The PDK used here is ASAP7 with modified .lib files: the timing, capacitance and power values were changed, while the .lef, .gds and wire RC files are unchanged. All results below are for the modified .lib, and differ from what the original PDK gives.

<file path="config.mk">
export PLATFORM = asap7
export DESIGN_NAME = q_table_update
export DESIGN_NICKNAME = d
export VERILOG_FILES = /design/src/rtl/q_table_update.sv
export SDC_FILE = /design/constraint.sdc
export NUM_CORES = 2
export LEC_CHECK = 0
export ABC_AREA = 1
export BUFFER_PORTS_ARGS = -buffer_cell BUFx4_ASAP7_75t_R
export CELL_PAD_IN_SITES_DETAIL_PLACEMENT = 2
export CELL_PAD_IN_SITES_GLOBAL_PLACEMENT = 2
export CORE_MARGIN = 1
export CORE_UTILIZATION = 44
export CORNER = TC
export DETAILED_ROUTE_END_ITERATION = 7
export PLACE_DENSITY_LB_ADDON = 0.1
export SYNTH_ARGS = -nofsm -noshare
export SYNTH_HDL_FRONTEND = slang
export SYNTH_SLANG_ARGS = --single-unit
export TC_NLDM_LIB_FILES = /design/modified/asap7sc7p5t_AO_RVT_TT_nldm_211120.lib /design/modified/asap7sc7p5t_INVBUF_RVT_TT_nldm_220122.lib /design/modified/asap7sc7p5t_OA_RVT_TT_nldm_211120.lib /design/modified/asap7sc7p5t_SIMPLE_RVT_TT_nldm_211120.lib /design/modified/asap7sc7p5t_SEQ_RVT_TT_nldm_220123.lib
</file>
<file path="constraint.sdc">
# times in ps, capacitances in fF
create_clock -name CLK -period 1575 [get_ports CLK]
set_clock_uncertainty 10 [all_clocks]
set_input_delay 157.5 -clock CLK [delete_from_list [all_inputs] [get_ports CLK]]
set_output_delay 157.5 -clock CLK [all_outputs]
set_load 2 [all_outputs]
</file>
<file path="src/rtl/q_table_update.sv">
`default_nettype none
// ============================================================================
// Module   : q_table_update
// Purpose  : Q-learning table writer. Owns the 6x4 Q-table and applies
//            Q += (R + gamma_maxQ - Q) >>> ALPHA_SHIFT in a two-stage
//            pipeline with same-address forwarding, saturation, and
//            per-state running max outputs.
// Revision : 1.0 - initial release
// ============================================================================
module q_table_update #(
    parameter int                 DEPTH       = 24,
    parameter int                 ALPHA_SHIFT = 3,
    parameter logic signed [23:0] INIT_Q      = 24'sd0
) (
    input  logic                       CLK,
    input  logic                       RST,
    input  logic                       init,
    input  logic                       upd_valid,
    output logic                       upd_ready,
    input  logic [$clog2(DEPTH)-1:0]   addr,
    input  logic [23:0]                Reward,
    input  logic [23:0]                gamma_maxQ,
    output logic                       upd_done,
    output logic                       addr_err,
    input  logic [$clog2(DEPTH)-1:0]   rd_addr,
    output logic [23:0]                rd_data,
    output logic [23:0]                Max_Q0,
    output logic [23:0]                Max_Q1,
    output logic [23:0]                Max_Q2,
    output logic [23:0]                Max_Q3,
    output logic [23:0]                Max_Q4,
    output logic [23:0]                Max_Q5
);

    localparam int                   c_aw     = $clog2(DEPTH);
    localparam int                   c_nstate = 6;
    localparam logic [c_aw:0]        c_depth  = (c_aw+1)'(DEPTH);
    localparam logic signed [25:0]   c_qmax   = 26'sd8388607;
    localparam logic signed [25:0]   c_qmin   = -26'sd8388608;

    logic signed [23:0] r_q    [0:DEPTH-1];
    logic signed [23:0] r_maxq [0:c_nstate-1];

    logic               r_ready;
    logic               r_s2_valid;
    logic [c_aw-1:0]    r_s2_addr;
    logic signed [23:0] r_s2_q;
    logic               r_done;
    logic               r_addr_err;

    logic               w_acc;
    logic               w_in_range;
    logic               w_fwd;
    logic signed [23:0] w_qold;
    logic signed [25:0] w_td;
    logic signed [25:0] w_step;
    logic signed [25:0] w_sum;
    logic signed [23:0] w_qnew;
    logic [c_aw-3:0]    w_wr_state;
    logic signed [23:0] w_row [0:3];
    logic signed [23:0] w_max01;
    logic signed [23:0] w_max23;
    logic signed [23:0] w_max;

    // init wins over a same-cycle request, which is simply not accepted
    assign w_acc      = upd_valid && r_ready && !init;
    assign w_in_range = ({1'b0, addr} < c_depth);

    // The previous request is still in the stage-2 register and is written
    // on this same edge, so its result must be used instead of the table.
    assign w_fwd  = r_s2_valid && (r_s2_addr == addr);
    assign w_qold = w_fwd ? r_s2_q : (w_in_range ? r_q[addr] : INIT_Q);

    assign w_td   = $signed({{2{Reward[23]}}, Reward})
                  + $signed({{2{gamma_maxQ[23]}}, gamma_maxQ})
                  - $signed({{2{w_qold[23]}}, w_qold});
    assign w_step = w_td >>> ALPHA_SHIFT;
    assign w_sum  = $signed({{2{w_qold[23]}}, w_qold}) + w_step;

    always_comb begin
        w_qnew = w_sum[23:0];
        if (w_sum > c_qmax) begin
            w_qnew = c_qmax[23:0];
        end else if (w_sum < c_qmin) begin
            w_qnew = c_qmin[23:0];
        end
    end

    // Row of the state being written, with the new value substituted
    assign w_wr_state = r_s2_addr[c_aw-1:2];

    generate
        for (genvar g = 0; g < 4; g++) begin : g_row
            localparam logic [1:0] c_act = 2'(g);
            assign w_row[g] = (r_s2_addr[1:0] == c_act) ? r_s2_q
                                                        : r_q[{w_wr_state, c_act}];
        end
    endgenerate

    assign w_max01 = (w_row[0] > w_row[1]) ? w_row[0] : w_row[1];
    assign w_max23 = (w_row[2] > w_row[3]) ? w_row[2] : w_row[3];
    assign w_max   = (w_max01 > w_max23) ? w_max01 : w_max23;

    always_ff @(posedge CLK) begin
        if (!RST || init) begin
            for (int i = 0; i < DEPTH; i++) begin
                r_q[i] <= INIT_Q;
            end
            for (int i = 0; i < c_nstate; i++) begin
                r_maxq[i] <= INIT_Q;
            end
            r_ready    <= 1'b0;
            r_s2_valid <= 1'b0;
            r_s2_addr  <= '0;
            r_s2_q     <= INIT_Q;
            r_done     <= 1'b0;
            r_addr_err <= 1'b0;
        end else begin
            r_ready    <= 1'b1;
            r_s2_valid <= w_acc && w_in_range;
            r_addr_err <= w_acc && !w_in_range;
            r_done     <= r_s2_valid;
            if (w_acc && w_in_range) begin
                r_s2_addr <= addr;
                r_s2_q    <= w_qnew;
            end
            if (r_s2_valid) begin
                r_q[r_s2_addr]     <= r_s2_q;
                r_maxq[w_wr_state] <= w_max;
            end
        end
    end

    assign upd_ready = r_ready;
    assign upd_done  = r_done;
    assign addr_err  = r_addr_err;
    assign rd_data   = ({1'b0, rd_addr} < c_depth) ? r_q[rd_addr] : 24'd0;

    assign Max_Q0 = r_maxq[0];
    assign Max_Q1 = r_maxq[1];
    assign Max_Q2 = r_maxq[2];
    assign Max_Q3 = r_maxq[3];
    assign Max_Q4 = r_maxq[4];
    assign Max_Q5 = r_maxq[5];

endmodule
`default_nettype wire

</file>
<file path="asap7_excerpts/config.mk">
# Some lines of asap7/config.mk
# The design's config.mk overrides what is set with ?=.
export DONT_USE_CELLS          = *x1p*_ASAP7* *xp*_ASAP7*
export DONT_USE_CELLS          += SDF* ICG*
export MIN_ROUTING_LAYER       ?= M2
export MIN_CLK_ROUTING_LAYER   ?= M4
export MAX_ROUTING_LAYER       ?= M7
</file>
<file path="asap7_excerpts/tech.lef">
# Some lines of asap7/lef/asap7_tech_1x_201209.lef
LAYER M2
  TYPE ROUTING ;
  DIRECTION HORIZONTAL ;
  WIDTH 0.018 ;
  PITCH 0.045 0.036 ;
END M2
LAYER M3
  TYPE ROUTING ;
  DIRECTION VERTICAL ;
  PITCH 0.036 ;
  WIDTH 0.018 ;
END M3
LAYER M4
  TYPE ROUTING ;
  DIRECTION HORIZONTAL ;
  PITCH 0.048 ;
  WIDTH 0.024 ;
END M4
LAYER M5
  TYPE ROUTING ;
  DIRECTION VERTICAL ;
  PITCH 0.048 ;
  WIDTH 0.024 ;
END M5
LAYER M6
  TYPE ROUTING ;
  DIRECTION HORIZONTAL ;
  PITCH 0.064 ;
  WIDTH 0.032 ;
END M6
LAYER M7
  TYPE ROUTING ;
  DIRECTION VERTICAL ;
  PITCH 0.064 ;
  WIDTH 0.032 ;
  TYPE ROUTING ;
  DIRECTION VERTICAL ;
END M7
# Some lines of asap7/lef/asap7sc7p5t_28_R_1x_220121a.lef
SITE asap7sc7p5t
  CLASS CORE ;
  SIZE 0.054 BY 0.270 ;
END asap7sc7p5t
</file>
<file path="asap7_excerpts/setRC.tcl">
# Some lines of asap7/setRC.tcl
# kohm/um and fF/um, for estimates until the routed wires are extracted.
set_layer_rc -layer M2 -resistance 4.62311E-02 -capacitance 1.84542E-01
set_layer_rc -layer M3 -resistance 3.63251E-02 -capacitance 1.53955E-01
set_layer_rc -layer M4 -resistance 2.03083E-02 -capacitance 1.89434E-01
set_layer_rc -layer M5 -resistance 1.93005E-02 -capacitance 1.71593E-01
set_layer_rc -layer M6 -resistance 1.18619E-02 -capacitance 1.76146E-01
set_layer_rc -layer M7 -resistance 1.25311E-02 -capacitance 1.47030E-01
set_wire_rc -signal -resistance 3.23151E-02 -capacitance 1.73323E-01
set_wire_rc -clock -resistance 5.13971E-02 -capacitance 1.44549E-01
</file>
<file path="asap7_excerpts/modified/cells.lib">
/* modified .lib (not the original values) */
/* Excerpt of the modified library that the flow read. It holds, for a selection of cell families,
   the type with the most total area after synthesis. Some cells of the worst setup path after
   synthesis are included. Delay tables are given for some arcs of that path, cut to the rows and
   columns near its slews and loads. Of an arc's conditions, only those that set its delay on the
   path are kept. Further tables are examples, with their first few index points only. Units and
   nominal conditions, the same in each file, are given once. Everything else is left out. */
/* /design/modified/asap7sc7p5t_AO_RVT_TT_nldm_211120.lib (modified) */
library (asap7sc7p5t_AO_RVT_TT_nldm_211120) {
  delay_model : table_lookup;
  capacitive_load_unit (1,ff);
  leakage_power_unit : "1pW";
  time_unit : "1ps";
  voltage_unit : "1V";
  input_threshold_pct_fall : 50;
  input_threshold_pct_rise : 50;
  nom_voltage : 0.7;
  output_threshold_pct_fall : 50;
  output_threshold_pct_rise : 50;
  slew_lower_threshold_pct_fall : 10;
  slew_lower_threshold_pct_rise : 10;
  slew_upper_threshold_pct_fall : 90;
  slew_upper_threshold_pct_rise : 90;
  lu_table_template (delay_template_7x7_x1) {
    variable_1 : input_net_transition;
    variable_2 : total_output_net_capacitance;
  }
  power_lut_template (power_template_7x7_x1) {
    variable_1 : input_transition_time;
    variable_2 : total_output_net_capacitance;
  }
  cell (AO21x1_ASAP7_75t_R) {
    area : 0.08748;
    leakage_power () {
      value : 112.84;
    }
    pin (Y) {
      direction : output;
      function : "(A1 * A2) + (B)";
      internal_power () {
        related_pin : "B";
        when : "(!A1 * !A2)";
        rise_power (power_template_7x7_x1) {
          index_1 ("5, 10");
          index_2 ("0.72, 1.44");
          values ( \
            "0.0909648, 0.0946134", \
            "0.0872208, 0.0906633" \
          );
        }
      }
    }
    pin (A1) {
      direction : input;
      capacitance : 0.394778;
      rise_capacitance : 0.394778;
      fall_capacitance : 0.38871;
    }
    pin (A2) {
      direction : input;
      capacitance : 0.404714;
      rise_capacitance : 0.404714;
      fall_capacitance : 0.404423;
    }
    pin (B) {
      direction : input;
      capacitance : 0.405223;
      rise_capacitance : 0.400802;
      fall_capacitance : 0.405223;
    }
  }
  cell (AOI21x1_ASAP7_75t_R) {
    area : 0.11664;
    pin (Y) {
      direction : output;
      function : "(!A1 * !B) + (!A2 * !B)";
      timing () {
        related_pin : "A1";
        timing_sense : negative_unate;
        timing_type : combinational;
        cell_rise (delay_template_7x7_x1) {
          index_1 ("10, 20, 40");
          index_2 ("0.36, 0.72, 1.44");
          values ( \
            "11.0908, 12.8732, 16.3515", \
            "13.2822, 15.4279, 19.2932", \
            "16.4085, 19.0331, 23.6301" \
          );
        }
      }
    }
    pin (A1) {
      direction : input;
      capacitance : 0.789889;
      rise_capacitance : 0.780169;
      fall_capacitance : 0.789889;
    }
    pin (A2) {
      direction : input;
      capacitance : 0.683935;
      rise_capacitance : 0.683935;
      fall_capacitance : 0.68335;
    }
    pin (B) {
      direction : input;
      capacitance : 0.805403;
      rise_capacitance : 0.805403;
      fall_capacitance : 0.804004;
    }
  }
}
/* /design/modified/asap7sc7p5t_INVBUF_RVT_TT_nldm_220122.lib (modified) */
library (asap7sc7p5t_INVBUF_RVT_TT_nldm_211120) {
  lu_table_template (delay_template_7x7_x1) {
    variable_1 : input_net_transition;
    variable_2 : total_output_net_capacitance;
  }
  power_lut_template (power_template_7x7_x1) {
    variable_1 : input_transition_time;
    variable_2 : total_output_net_capacitance;
  }
  cell (BUFx2_ASAP7_75t_R) {
    area : 0.0729;
    leakage_power () {
      value : 188.268;
    }
    pin (Y) {
      direction : output;
      function : "A";
      timing () {
        related_pin : "A";
        timing_sense : positive_unate;
        timing_type : combinational;
        cell_rise (delay_template_7x7_x1) {
          index_1 ("10, 20, 40, 80");
          index_2 ("2.88, 5.76, 11.52");
          values ( \
            "19.7787, 25.259, 35.5007", \
            "22.7083, 28.0662, 38.3055", \
            "27.6256, 33.0394, 43.3224", \
            "34.2543, 39.7074, 50.0457" \
          );
        }
      }
      internal_power () {
        related_pin : "A";
        rise_power (power_template_7x7_x1) {
          index_1 ("5, 10, 20");
          index_2 ("1.44, 2.88, 5.76");
          values ( \
            "0.121655, 0.127473, 0.132726", \
            "0.119104, 0.124438, 0.130388", \
            "0.113793, 0.117198, 0.121018" \
          );
        }
      }
    }
    pin (A) {
      direction : input;
      capacitance : 0.357967;
      rise_capacitance : 0.357967;
      fall_capacitance : 0.357934;
    }
  }
  cell (INVx1_ASAP7_75t_R) {
    area : 0.04374;
    leakage_power () {
      value : 39.3923;
    }
    pin (Y) {
      direction : output;
      function : "!A";
      timing () {
        related_pin : "A";
        timing_sense : negative_unate;
        timing_type : combinational;
        cell_rise (delay_template_7x7_x1) {
          index_1 ("10, 20");
          index_2 ("0.72, 1.44, 2.88, 5.76");
          values ( \
            "9.22132, 12.3129, 18.3517, 30.4623", \
            "12.2888, 16.1847, 22.4345, 34.405" \
          );
        }
      }
    }
    pin (A) {
      direction : input;
      capacitance : 0.576533;
      rise_capacitance : 0.576533;
      fall_capacitance : 0.576272;
    }
  }
}
/* /design/modified/asap7sc7p5t_OA_RVT_TT_nldm_211120.lib (modified) */
library (asap7sc7p5t_OA_RVT_TT_nldm_211120) {
  lu_table_template (delay_template_7x7_x1) {
    variable_1 : input_net_transition;
    variable_2 : total_output_net_capacitance;
  }
  cell (OA21x2_ASAP7_75t_R) {
    area : 0.10206;
    leakage_power () {
      value : 138.701;
    }
    pin (Y) {
      direction : output;
      function : "(A1 * B) + (A2 * B)";
    }
    pin (A1) {
      direction : input;
      capacitance : 0.366091;
      rise_capacitance : 0.361116;
      fall_capacitance : 0.366091;
    }
    pin (A2) {
      direction : input;
      capacitance : 0.386028;
      rise_capacitance : 0.38539;
      fall_capacitance : 0.386028;
    }
    pin (B) {
      direction : input;
      capacitance : 0.377952;
      rise_capacitance : 0.377952;
      fall_capacitance : 0.372973;
    }
  }
  cell (OA22x2_ASAP7_75t_R) {
    area : 0.1458;
    pin (Y) {
      direction : output;
      function : "(A1 * B1) + (A1 * B2) + (A2 * B1) + (A2 * B2)";
      timing () {
        related_pin : "A1";
        timing_sense : positive_unate;
        timing_type : combinational;
        when : "(!A2 * B1 * !B2)";
        cell_rise (delay_template_7x7_x1) {
          index_1 ("5, 10");
          index_2 ("1.44, 2.88, 5.76");
          values ( \
            "22.5168, 26.2989, 32.8096", \
            "24.0459, 27.8157, 34.3309" \
          );
        }
      }
    }
    pin (A1) {
      direction : input;
      capacitance : 0.361175;
      rise_capacitance : 0.356781;
      fall_capacitance : 0.361175;
    }
    pin (A2) {
      direction : input;
      capacitance : 0.38667;
      rise_capacitance : 0.38667;
      fall_capacitance : 0.386283;
    }
    pin (B1) {
      direction : input;
      capacitance : 0.3301;
      rise_capacitance : 0.330048;
      fall_capacitance : 0.3301;
    }
    pin (B2) {
      direction : input;
      capacitance : 0.366075;
      rise_capacitance : 0.366075;
      fall_capacitance : 0.361588;
    }
  }
}
/* /design/modified/asap7sc7p5t_SIMPLE_RVT_TT_nldm_211120.lib (modified) */
library (asap7sc7p5t_SIMPLE_RVT_TT_nldm_211120) {
  lu_table_template (delay_template_7x7_x1) {
    variable_1 : input_net_transition;
    variable_2 : total_output_net_capacitance;
  }
  cell (AND2x2_ASAP7_75t_R) {
    area : 0.08748;
    leakage_power () {
      value : 223.181;
    }
    pin (Y) {
      direction : output;
      function : "(A * B)";
      timing () {
        related_pin : "A";
        timing_sense : positive_unate;
        timing_type : combinational;
        cell_rise (delay_template_7x7_x1) {
          index_1 ("5, 10, 20");
          index_2 ("1.44, 2.88, 5.76");
          values ( \
            "13.5389, 16.0355, 20.373", \
            "14.3828, 16.8719, 21.2261", \
            "15.9913, 18.4761, 22.8192" \
          );
        }
      }
    }
    pin (A) {
      direction : input;
      capacitance : 0.44466;
      rise_capacitance : 0.44466;
      fall_capacitance : 0.432495;
    }
    pin (B) {
      direction : input;
      capacitance : 0.484216;
      rise_capacitance : 0.483943;
      fall_capacitance : 0.484216;
    }
  }
  cell (FAx1_ASAP7_75t_R) {
    area : 0.20412;
    leakage_power () {
      value : 314.04;
    }
    pin (CON) {
      direction : output;
      function : "(!A * !B) + (!A * !CI) + (!B * !CI)";
      timing () {
        related_pin : "A";
        timing_sense : negative_unate;
        timing_type : combinational;
        cell_rise (delay_template_7x7_x1) {
          index_1 ("5, 10");
          index_2 ("0.72, 1.44, 2.88");
          values ( \
            "23.1209, 29.9033, 43.3939", \
            "25.0468, 31.8939, 45.368" \
          );
        }
      }
    }
    pin (SN) {
      direction : output;
      function : "(A * B * !CI) + (A * !B * CI) + (!A * B * CI) + (!A * !B * !CI)";
    }
    pin (A) {
      direction : input;
      capacitance : 1.69907;
      rise_capacitance : 1.69566;
      fall_capacitance : 1.69907;
    }
    pin (B) {
      direction : input;
      capacitance : 1.85694;
      rise_capacitance : 1.85615;
      fall_capacitance : 1.85694;
    }
    pin (CI) {
      direction : input;
      capacitance : 1.38985;
      rise_capacitance : 1.38784;
      fall_capacitance : 1.38985;
    }
  }
  cell (NAND2x1_ASAP7_75t_R) {
    area : 0.08748;
    leakage_power () {
      value : 78.4625;
    }
    pin (Y) {
      direction : output;
      function : "(!A) + (!B)";
      timing () {
        related_pin : "B";
        timing_sense : negative_unate;
        timing_type : combinational;
        cell_fall (delay_template_7x7_x1) {
          index_1 ("5, 10, 20");
          index_2 ("0.72, 1.44, 2.88");
          values ( \
            "5.60918, 7.4474, 11.0262", \
            "7.00361, 8.83607, 12.3965", \
            "8.78559, 11.2736, 15.2613" \
          );
        }
      }
    }
    pin (A) {
      direction : input;
      capacitance : 0.722834;
      rise_capacitance : 0.722834;
      fall_capacitance : 0.696399;
    }
    pin (B) {
      direction : input;
      capacitance : 0.722942;
      rise_capacitance : 0.721855;
      fall_capacitance : 0.722942;
    }
  }
  cell (NOR2x1_ASAP7_75t_R) {
    area : 0.08748;
    leakage_power () {
      value : 100.117;
    }
    pin (Y) {
      direction : output;
      function : "(!A * !B)";
    }
    pin (A) {
      direction : input;
      capacitance : 0.680925;
      rise_capacitance : 0.655345;
      fall_capacitance : 0.680925;
    }
    pin (B) {
      direction : input;
      capacitance : 0.691682;
      rise_capacitance : 0.691682;
      fall_capacitance : 0.690003;
    }
  }
  cell (NOR3x1_ASAP7_75t_R) {
    area : 0.16038;
    pin (Y) {
      direction : output;
      function : "(!A * !B * !C)";
      timing () {
        related_pin : "A";
        timing_sense : negative_unate;
        timing_type : combinational;
        cell_rise (delay_template_7x7_x1) {
          index_1 ("10, 20, 40");
          index_2 ("0.72, 1.44, 2.88");
          values ( \
            "7.88257, 10.1855, 14.5059", \
            "9.68018, 12.3286, 16.6674", \
            "12.0953, 15.3856, 20.9192" \
          );
        }
      }
    }
    pin (A) {
      direction : input;
      capacitance : 0.894771;
      rise_capacitance : 0.894771;
      fall_capacitance : 0.892677;
    }
    pin (B) {
      direction : input;
      capacitance : 0.869183;
      rise_capacitance : 0.83434;
      fall_capacitance : 0.869183;
    }
    pin (C) {
      direction : input;
      capacitance : 0.839936;
      rise_capacitance : 0.801414;
      fall_capacitance : 0.839936;
    }
  }
  cell (OR3x1_ASAP7_75t_R) {
    area : 0.08748;
    leakage_power () {
      value : 77.0535;
    }
    pin (Y) {
      direction : output;
      function : "(A) + (B) + (C)";
      timing () {
        related_pin : "A";
        timing_sense : positive_unate;
        timing_type : combinational;
        cell_rise (delay_template_7x7_x1) {
          index_1 ("5, 10");
          index_2 ("0.72, 1.44");
          values ( \
            "12.2403, 15.0558", \
            "13.782, 16.5921" \
          );
        }
      }
    }
    pin (A) {
      direction : input;
      capacitance : 0.467292;
      rise_capacitance : 0.467292;
      fall_capacitance : 0.465635;
    }
    pin (B) {
      direction : input;
      capacitance : 0.436919;
      rise_capacitance : 0.427977;
      fall_capacitance : 0.436919;
    }
    pin (C) {
      direction : input;
      capacitance : 0.437145;
      rise_capacitance : 0.427369;
      fall_capacitance : 0.437145;
    }
  }
  cell (XOR2x2_ASAP7_75t_R) {
    area : 0.16038;
    leakage_power () {
      value : 234.509;
    }
    pin (Y) {
      direction : output;
      function : "(A * !B) + (!A * B)";
      timing () {
        related_pin : "A";
        timing_sense : positive_unate;
        timing_type : combinational;
        when : "!B";
        cell_rise (delay_template_7x7_x1) {
          index_1 ("5, 10, 20");
          index_2 ("1.44, 2.88");
          values ( \
            "20.3816, 23.8383", \
            "21.449, 24.9032", \
            "23.428, 26.8662" \
          );
        }
      }
    }
    pin (A) {
      direction : input;
      capacitance : 0.911629;
      rise_capacitance : 0.830756;
      fall_capacitance : 0.911629;
    }
    pin (B) {
      direction : input;
      capacitance : 0.962311;
      rise_capacitance : 0.962311;
      fall_capacitance : 0.954694;
    }
  }
}
/* /design/modified/asap7sc7p5t_SEQ_RVT_TT_nldm_220123.lib (modified) */
library (asap7sc7p5t_SEQ_RVT_TT_nldm_220123) {
  lu_table_template (delay_template_7x7) {
    variable_1 : input_net_transition;
    variable_2 : total_output_net_capacitance;
  }
  power_lut_template (passive_power_template_7x1) {
    variable_1 : input_transition_time;
  }
  cell (DFFHQNx1_ASAP7_75t_R) {
    area : 0.2916;
    leakage_power () {
      value : 280.279;
    }
    pin (QN) {
      direction : output;
      function : "IQN";
      timing () {
        related_pin : "CLK";
        timing_sense : non_unate;
        timing_type : rising_edge;
        cell_rise (delay_template_7x7) {
          index_1 ("5, 10");
          index_2 ("0.72, 1.44, 2.88");
          values ( \
            "56.7316, 62.6278, 72.2308", \
            "58.8197, 64.7225, 74.3276" \
          );
        }
      }
    }
    pin (CLK) {
      direction : input;
      capacitance : 0.308578;
      rise_capacitance : 0.308404;
      fall_capacitance : 0.308578;
      internal_power () {
        when : "(!D * !QN)";
        fall_power (passive_power_template_7x1) {
          index_1 ("5, 10, 20");
          values ( \
            "0.510715, 0.50766, 0.50241" \
          );
        }
      }
    }
    pin (D) {
      direction : input;
      capacitance : 0.363234;
      rise_capacitance : 0.363234;
      fall_capacitance : 0.361209;
    }
    ff (IQN,IQNN) {
      clocked_on : "CLK";
      next_state : "!D";
    }
  }
}
</file>
# results with the modified .lib
## Yosys cells after proc, flatten, opt, wreduce, memory -nomap -nowiden

Memories as Yosys holds them, arrays and structs flattened. A register that Yosys moved wholly into a read port is not among the register bits.
Index checks and enable logic that the tools add are counted.

| word-level totals | value |
|---|---|
| register bits after elaboration | 33 |
| latch bits | 0 |
| RAM bits | 720 |
| memory bits (read-only) | 0 |
| output and inout bits | 171 |
| word-level logic and storage cells | 66 |
| memories kept | 2 |

Memories:

| memory | words | bits a word | read ports | clocked after memory_dff | wr ports | line | source |
|---|---|---|---|---|---|---|---|
| r_q | 24 | 24 | 6 | 4 | 24 | 41 | `logic signed [23:0] r_q [0:DEPTH-1];` |
| r_maxq | 6 | 24 | 6 | 0 | 6 | 42 | `logic signed [23:0] r_maxq [0:c_nstate-1];` |

| operators by class | value |
|---|---|
| add/subtract/negate cells | 3 |
| $mul | 0 |
| divide/modulo/power cells | 0 |
| order comparisons | 7 |
| eq/ne operators | 4 |
| shifts and indexed selects | 0 |
| muxes and demuxes | 32 |
| bitwise logic cells | 0 |
| reductions and logical operators | 12 |

Operator list:

| cell | count |
|---|---|
| 24-bit 2-to-1 mux | 14 |
| 24-bit > comparator | 3 |
| 24-bit OR reduction | 2 |
| 5-bit 2-to-1 mux | 9 |
| 25-bit by 24-bit subtractor with 26-bit output | 1 |
| 24-bit by 23-bit adder with 25-bit output | 1 |
| 24-bit by 24-bit adder with 25-bit output | 1 |
| 25-bit by 24-bit > comparator with 1-bit output, second input constant | 1 |
| 25-bit by 24-bit < comparator with 1-bit output, second input constant | 1 |
| 5-bit < comparator, second input constant | 2 |
| 1-bit 2-to-1 mux | 8 |
| 5-bit equality test | 1 |
| 1-bit logical AND | 5 |
| 2-bit equality test, second input constant | 2 |
| 1-bit logical NOT | 3 |
| 3-bit 2-to-1 mux | 1 |
| 2-bit by 1-bit equality test with 1-bit output, second input constant | 1 |
| 2-bit logical NOT | 1 |
| 1-bit logical OR | 1 |

## Depth between registers and ports, before layout

| depth | value |
|---|---|
| depth in word-level cells | 8 |
| mapped depth | 41 |
| depth with buffers taken out | 38 |

## Worst setup path before layout

OpenSTA, ideal clock, no wires.

| timing path | value |
|---|---|
| path kind | input-to-reg |
| start | input addr[1] |
| end | register r_s2_q[21] |
| library setup time | 17.0 ps |
| arrival time | 840.8 ps |
| setup slack | 707.2 ps |
| cell stages on the path | 34 |
| cell sequence | BUFx2 > INVx1 > BUFx2 > BUFx3 > BUFx2 > BUFx2 > OA21x2 > OA21x2 > OAI21x1 > AOI21x1 > OA21x2 > OA22x2 > BUFx2 > FAx1 > XOR2x2 > AO21x1 > AO21x1 > AO221x1 > NOR2x1 > AND2x2 > NOR2x1 > XOR2x2 > INVx1 > OAI21x1 > NOR2x1 > NAND2x1 > NOR2x1 > OAI21x1 > INVx1 > NOR2x1 > BUFx2 > NOR3x1 > NOR2x1 > NOR2x1 |

| on the way | value |
|---|---|
| word-level cells in the longest chain between the ends | 8 |

RTL lines:

| what | line | source |
|---|---|---|
| start: declaration | 20 | `input logic [$clog2(DEPTH)-1:0] addr,` |
| memory 24 x 24 bit (tied with other cells) | -- |  |
| 24-bit 2-to-1 mux / 1-bit logical AND (equally long branches) | 72, 71 |  |
| 24-bit 2-to-1 mux | 72 | `assign w_qold = w_fwd ? r_s2_q : (w_in_range ? r_q[addr] : INIT_Q);` |
| 25-bit by 24-bit subtractor with 26-bit output | 76 | `- $signed({{2{w_qold[23]}}, w_qold});` |
| 24-bit by 23-bit adder with 25-bit output | 78 | `assign w_sum = $signed({{2{w_qold[23]}}, w_qold}) + w_step;` |
| 25-bit by 24-bit < comparator with 1-bit output | 84 | `end else if (w_sum < c_qmin) begin` |
| 24-bit 2-to-1 mux | 84 |  |
| 24-bit 2-to-1 mux | 82 | `if (w_sum > c_qmax) begin` |
| end signal: assignment | 125 | `r_s2_q <= w_qnew;` |
| end: declaration | 47 | `logic signed [23:0] r_s2_q;` |

Several ways; a longest one is shown, not always the timed one.
A chain may end at the register's enable or synchronous reset.

## Cells and area after synthesis, for the excerpt's cell types

Instances and area:

| cell | count | area (µm²) |
|---|---|---|
| DFFHQNx1 | 948 | 276.437 |
| BUFx2 | 1445 | 105.340 |
| AO21x1 | 1165 | 101.914 |
| NOR2x1 | 1145 | 100.165 |
| OA21x2 | 688 | 70.217 |
| INVx1 | 1021 | 44.659 |
| NOR3x1 | 261 | 41.859 |
| NAND2x1 | 341 | 29.831 |
| AND2x2 | 280 | 24.494 |
| AOI21x1 | 209 | 24.378 |
| OR3x1 | 233 | 20.383 |
| XOR2x2 | 50 | 8.019 |
| FAx1 | 23 | 4.695 |
| OA22x2 | 14 | 2.041 |
| types not in the excerpt (27) | 1561 | 189.700 |
| total | 9384 | 1044.132 |

## Cell delays on the worst setup path before layout

OpenSTA, ideal clock, no wires.

| launch | value |
|---|---|
| path kind | input-to-reg |
| input arrival | 157.5 ps |

Arc by arc:

| cell | pins | transitions | input transition (ps) | fanout | output load (fF) | cell delay (ps) | output arrival (ps) |
|---|---|---|---|---|---|---|---|
| BUFx2 | A to Y | fall to fall | 0.0 | 8 | 4.90 | 20.9 | 178.4 |
| INVx1 | A to Y | fall to rise | 18.6 | 6 | 3.89 | 26.0 | 204.5 |
| BUFx2 | A to Y | rise to rise | 39.5 | 10 | 5.55 | 32.5 | 237.0 |
| BUFx3 | A to Y | rise to rise | 25.4 | 10 | 3.87 | 22.8 | 259.8 |
| BUFx2 | A to Y | rise to rise | 14.2 | 10 | 3.93 | 23.0 | 282.8 |
| BUFx2 | A to Y | rise to rise | 18.9 | 10 | 4.34 | 25.1 | 307.9 |
| OA21x2 | B to Y | rise to rise | 20.4 | 1 | 0.38 | 23.1 | 331.0 |
| OA21x2 | B to Y | rise to rise | 8.0 | 1 | 0.63 | 20.8 | 351.8 |
| OAI21x1 | A2 to Y | rise to fall | 9.0 | 1 | 0.79 | 9.3 | 361.1 |
| AOI21x1 | A1 to Y | fall to rise | 15.6 | 1 | 0.39 | 12.5 | 373.5 |
| OA21x2 | A2 to Y | rise to rise | 17.3 | 1 | 0.36 | 21.9 | 395.4 |
| OA22x2 | A1 to Y | rise to rise | 7.9 | 1 | 0.36 | 20.6 | 416.0 |
| [10 not listed] | -- | -- | -- | -- | -- | -- | -- |
| INVx1 | A to Y | fall to rise | 12.4 | 2 | 1.79 | 14.7 | 707.9 |
| OAI21x1 | B to Y | rise to fall | 20.0 | 2 | 1.37 | 15.1 | 723.0 |
| NOR2x1 | A to Y | fall to rise | 16.8 | 1 | 0.72 | 9.5 | 732.5 |
| NAND2x1 | B to Y | rise to fall | 9.0 | 1 | 0.68 | 6.6 | 739.1 |
| NOR2x1 | A to Y | fall to rise | 7.2 | 1 | 0.63 | 7.4 | 746.5 |
| OAI21x1 | A2 to Y | rise to fall | 8.7 | 3 | 1.83 | 12.3 | 758.8 |
| INVx1 | A to Y | fall to rise | 17.6 | 2 | 1.39 | 15.0 | 773.8 |
| NOR2x1 | A to Y | rise to fall | 17.9 | 4 | 2.27 | 13.9 | 787.6 |
| BUFx2 | A to Y | fall to fall | 16.5 | 10 | 7.10 | 29.4 | 817.1 |
| NOR3x1 | A to Y | fall to rise | 25.0 | 1 | 0.69 | 10.2 | 827.2 |
| NOR2x1 | B to Y | rise to fall | 13.5 | 1 | 0.69 | 7.4 | 834.6 |
| NOR2x1 | B to Y | fall to rise | 9.9 | 1 | 0.36 | 6.2 | 840.8 |

| end of the path | value |
|---|---|
| arrival time | 840.8 ps |
| data required time | 1548.0 ps |
| setup slack | 707.2 ps |

# results with the modified .lib
==> flow_summary.ini <==
[status]
violations = slew limit
status = finished with violations

[placed_design]
gp_congestion = 0.603
io_buffers = 232
dp.cells = 8618
place_hpwl_microns = 25300

[layout]
nets = 8328
antennaDiodeCount = 0
layout.area.seq_sq_um = 277
nFillCells = 15100
multi_input_area_sq_um = 604
final_cells = 8750
area_growth_pct = -2.38
drive_above_1_share_pct = 18.7

[sta]
setup_tns_ps = 0
rsz0062_at_grt = no
slew_viol_final = 1
relSlewSlack_pct = -0.0160
hold_viol_final = 0
tightest_slew_ps = 320
max_freq_mhz = 854
finalSetupViolations = 0
timing.final.crit_period_ps = 1171
post-route-period-util_pct = 74.4

[clocking]
clockBufferDepth = 3
clk_latency_ps = 81
ctsRootBufferMaster = BUFx16f
clk_pin_slew_worst_paths_ps = 11
holdBufCountCts = 0
post_cts.repair.setup_buffers = 0
cts_num_sinks = 948
htree_levels = 3
cts_inserted_buffers = 73
cts_tree = done
ctsResizeCount = 0

[logic_synthesis]
synth_top_area_cell = DFFHQNx1
synth_top_area_share_pct = 26.5
netlist_area_sq_mm = 0.00104
synth_top_flop_cell = DFFHQNx1
ys_seq_area_share_pct = 26.5
synth_most_common_cell = BUFx2
yosys-top-cells-count = 1445 x BUFx2, 1165 x AO21x1, 1145 x NOR2x1
synth_area_leaders = DFFHQNx1 26%, BUFx2 10%, AO21x1 9.8%, NOR2x1 9.6%, OA21x2 6.7%
ys_warn_count = 1
synth_cell_type_count = 41
async_reset_ff_share_pct = 0
syn_nets = 9469
synth_seq_cells = 948
syn_inst = 9384
syn_avg_cell_area_sq_um = 0.111

[route]
viasPerCell = 9.78
avgRoutedWirePerCell_microns = 4.68
drc_errors = 0
ant_nets = 0
dr.first_iter.drc_count = 1755
dr_total_vias = 85600
firstDrtPassIters = 6
routed_wl_microns = 40900

[setup_path]
slowest_delay_ps = 142
cp.arrival_ps = 1232
critPathRequiredTime_ps = 1636
startpoint_type = flip-flop
crit_path_frequent_cell = NOR2x1
end_kind = flip-flop
cp_max_fo = 130
slowest_stage = DFFHQNx3
worstSetupPathType = reg -> reg
reg2reg_depth = 28

[power]
peakVddDrop_mv = 1.23
p_clk_share_pct = 32.7
leakagePower_nw = 1050
pwr-share-comb_pct = 32.9
p_per_area_mw_per_mm2 = 1830
seqPwrFrac_pct = 34.5
p_int_w = 0.00123
p_sw_share_pct = 34.1
p_sw_w = 0.000637

[grt]
overflow = 0
grt_max_degree = 131
first_global_vias = 74500
grt.total_usage_pct = 18.4
grt_first_pass_wirelength_microns = 55000

[min_path]
hold_depth = 3
worstHoldPathType = reg -> reg

[run]
cap_viol_max_count = 0

[floorplan]
dieArea_sq_mm = 0.00257
initial_core_util_pct = 44.2
die_w_microns = 50.7
core_area_sq_mm = 0.00236
rows = 180
ios = 233
die_y_microns = 50.7
[layout make-up]
class                   instances  share of cell area [%]
repair buffers                351                    4.04
inverters                    1029                    4.47
well taps                     451                    1.29
clock buffers                 103                    3.66
flip-flops and latches        948                    27.1
clock inverters                28                   0.157
multi-input cells            5840                    59.2
[routing by layer]
metal | vias up | global-route usage [%] | wire length (microns)
M1 | 28500 | - | -
M2 | 50300 | 42.1 | 15000
M3 | 6200 | 38.4 | 20000
M4 | 563 | 5.46 | 4890
M5 | 9 | 3.21 | 1060
M6 | 0 | 0 | 14
M7 | - | 0 | 0
[power by group through the flow]
stage,sequential (W),combinational (W),clock (W)
floorplan,0.000658,0.000487,0
global placement,0.000659,0.000599,0
CTS,0.000643,0.000606,0.000607
detailed placement,0.000659,0.000603,0
finish,0.000643,0.000613,0.000609
global route,0.000642,0.000636,0.000630
[registers in the layout (all words and copies together) (netlist names), named ones only]
signal,count
r_maxq,144
upd_done,1
r_s2_q,24
r_s2_valid,1
r_s2_addr,5
r_q,768
addr_err,1
upd_ready,1
[worst max-delay path, delay by kind of cell (launching register included)]
family	cells	cell delay, ps
AND/OR/NAND/NOR	19	465
AO/OA/AOI/OAI	6	233
flip-flops	1	142
XOR/XNOR	1	31
buffers and inverters	2	105
[worst paths after layout]
| kind | from | slack (ps) | to |
|---|---|---|---|
| worst max-delay path | flip-flop | 404 | r_maxq[5][22] |
| worst min-delay path | r_maxq[5][11] | 58 | r_maxq[5][11] |
| worst max register to register | flip-flop | 404 | r_maxq[5][22] |
| worst min register to register | r_maxq[5][11] | 58 | r_maxq[5][11] |
[per-stage QoR]
| stage | util [%] | hold WS, ps | setup WS [ps] | area, sq um | power (W) |
|---|---|---|---|---|---|
| after floorplan | - | 55.9 | 707 | 1040 | 0.00114 |
| after global placement | 41.4 | 56.2 | 489 | 980 | 0.00126 |
| after detailed placement | 41.4 | 57.5 | 477 | 980 | 0.00126 |
| after CTS | 43.1 | 58.6 | 487 | 1020 | 0.00186 |
| after global routing | 43.1 | 59.1 | 400 | 1020 | 0.00191 |
| final | 43.1 | 57.8 | 404 | 1020 | 0.00186 |
[kinds of logic (layout without fill, tap and decap cells)]
kind of cell	count (synthesis)	after routing	share of synthesized area, %
simple gates	2583	2583	24.4
xor+xnor	69	69	1.06
compound gates	3165	3165	31.9
buf+inv	2596	1511	15.7
fa+ha+maj	23	23	0.450
flops	948	948	26.5
[cells in the final DEF, fill, tap and decap left out, types with 8 or more instances in the layout]
cell | synthesis | routed
NOR2x1 | 1145 | 1145
BUFx16f | 0 | 18
OR3x1 | 233 | 233
OA21x2 | 688 | 688
INVx1 | 1021 | 1027
BUFx4 | 1 | 232
BUFx2 | 1445 | 8
DFFHQNx1 | 948 | 945
NOR3x1 | 261 | 261
AND2x2 | 280 | 280
AO22x1 | 72 | 72
XOR2x2 | 50 | 50
OA22x2 | 14 | 14
BUFx6f | 20 | 118
FAx1 | 23 | 23
AO21x1 | 1165 | 1165
AND3x1 | 181 | 181
BUFx10 | 0 | 12
NOR2x2 | 11 | 11
AO32x1 | 505 | 505
OAI21x1 | 384 | 384
AOI211x1 | 71 | 71
NAND2x1 | 341 | 341
NAND3x1 | 123 | 123
BUFx24 | 0 | 66
INVx2 | 6 | 17
XNOR2x2 | 16 | 16
AOI21x1 | 209 | 209
OAI22x1 | 37 | 37
No activity file was read; power rests on OpenSTA's default activity.
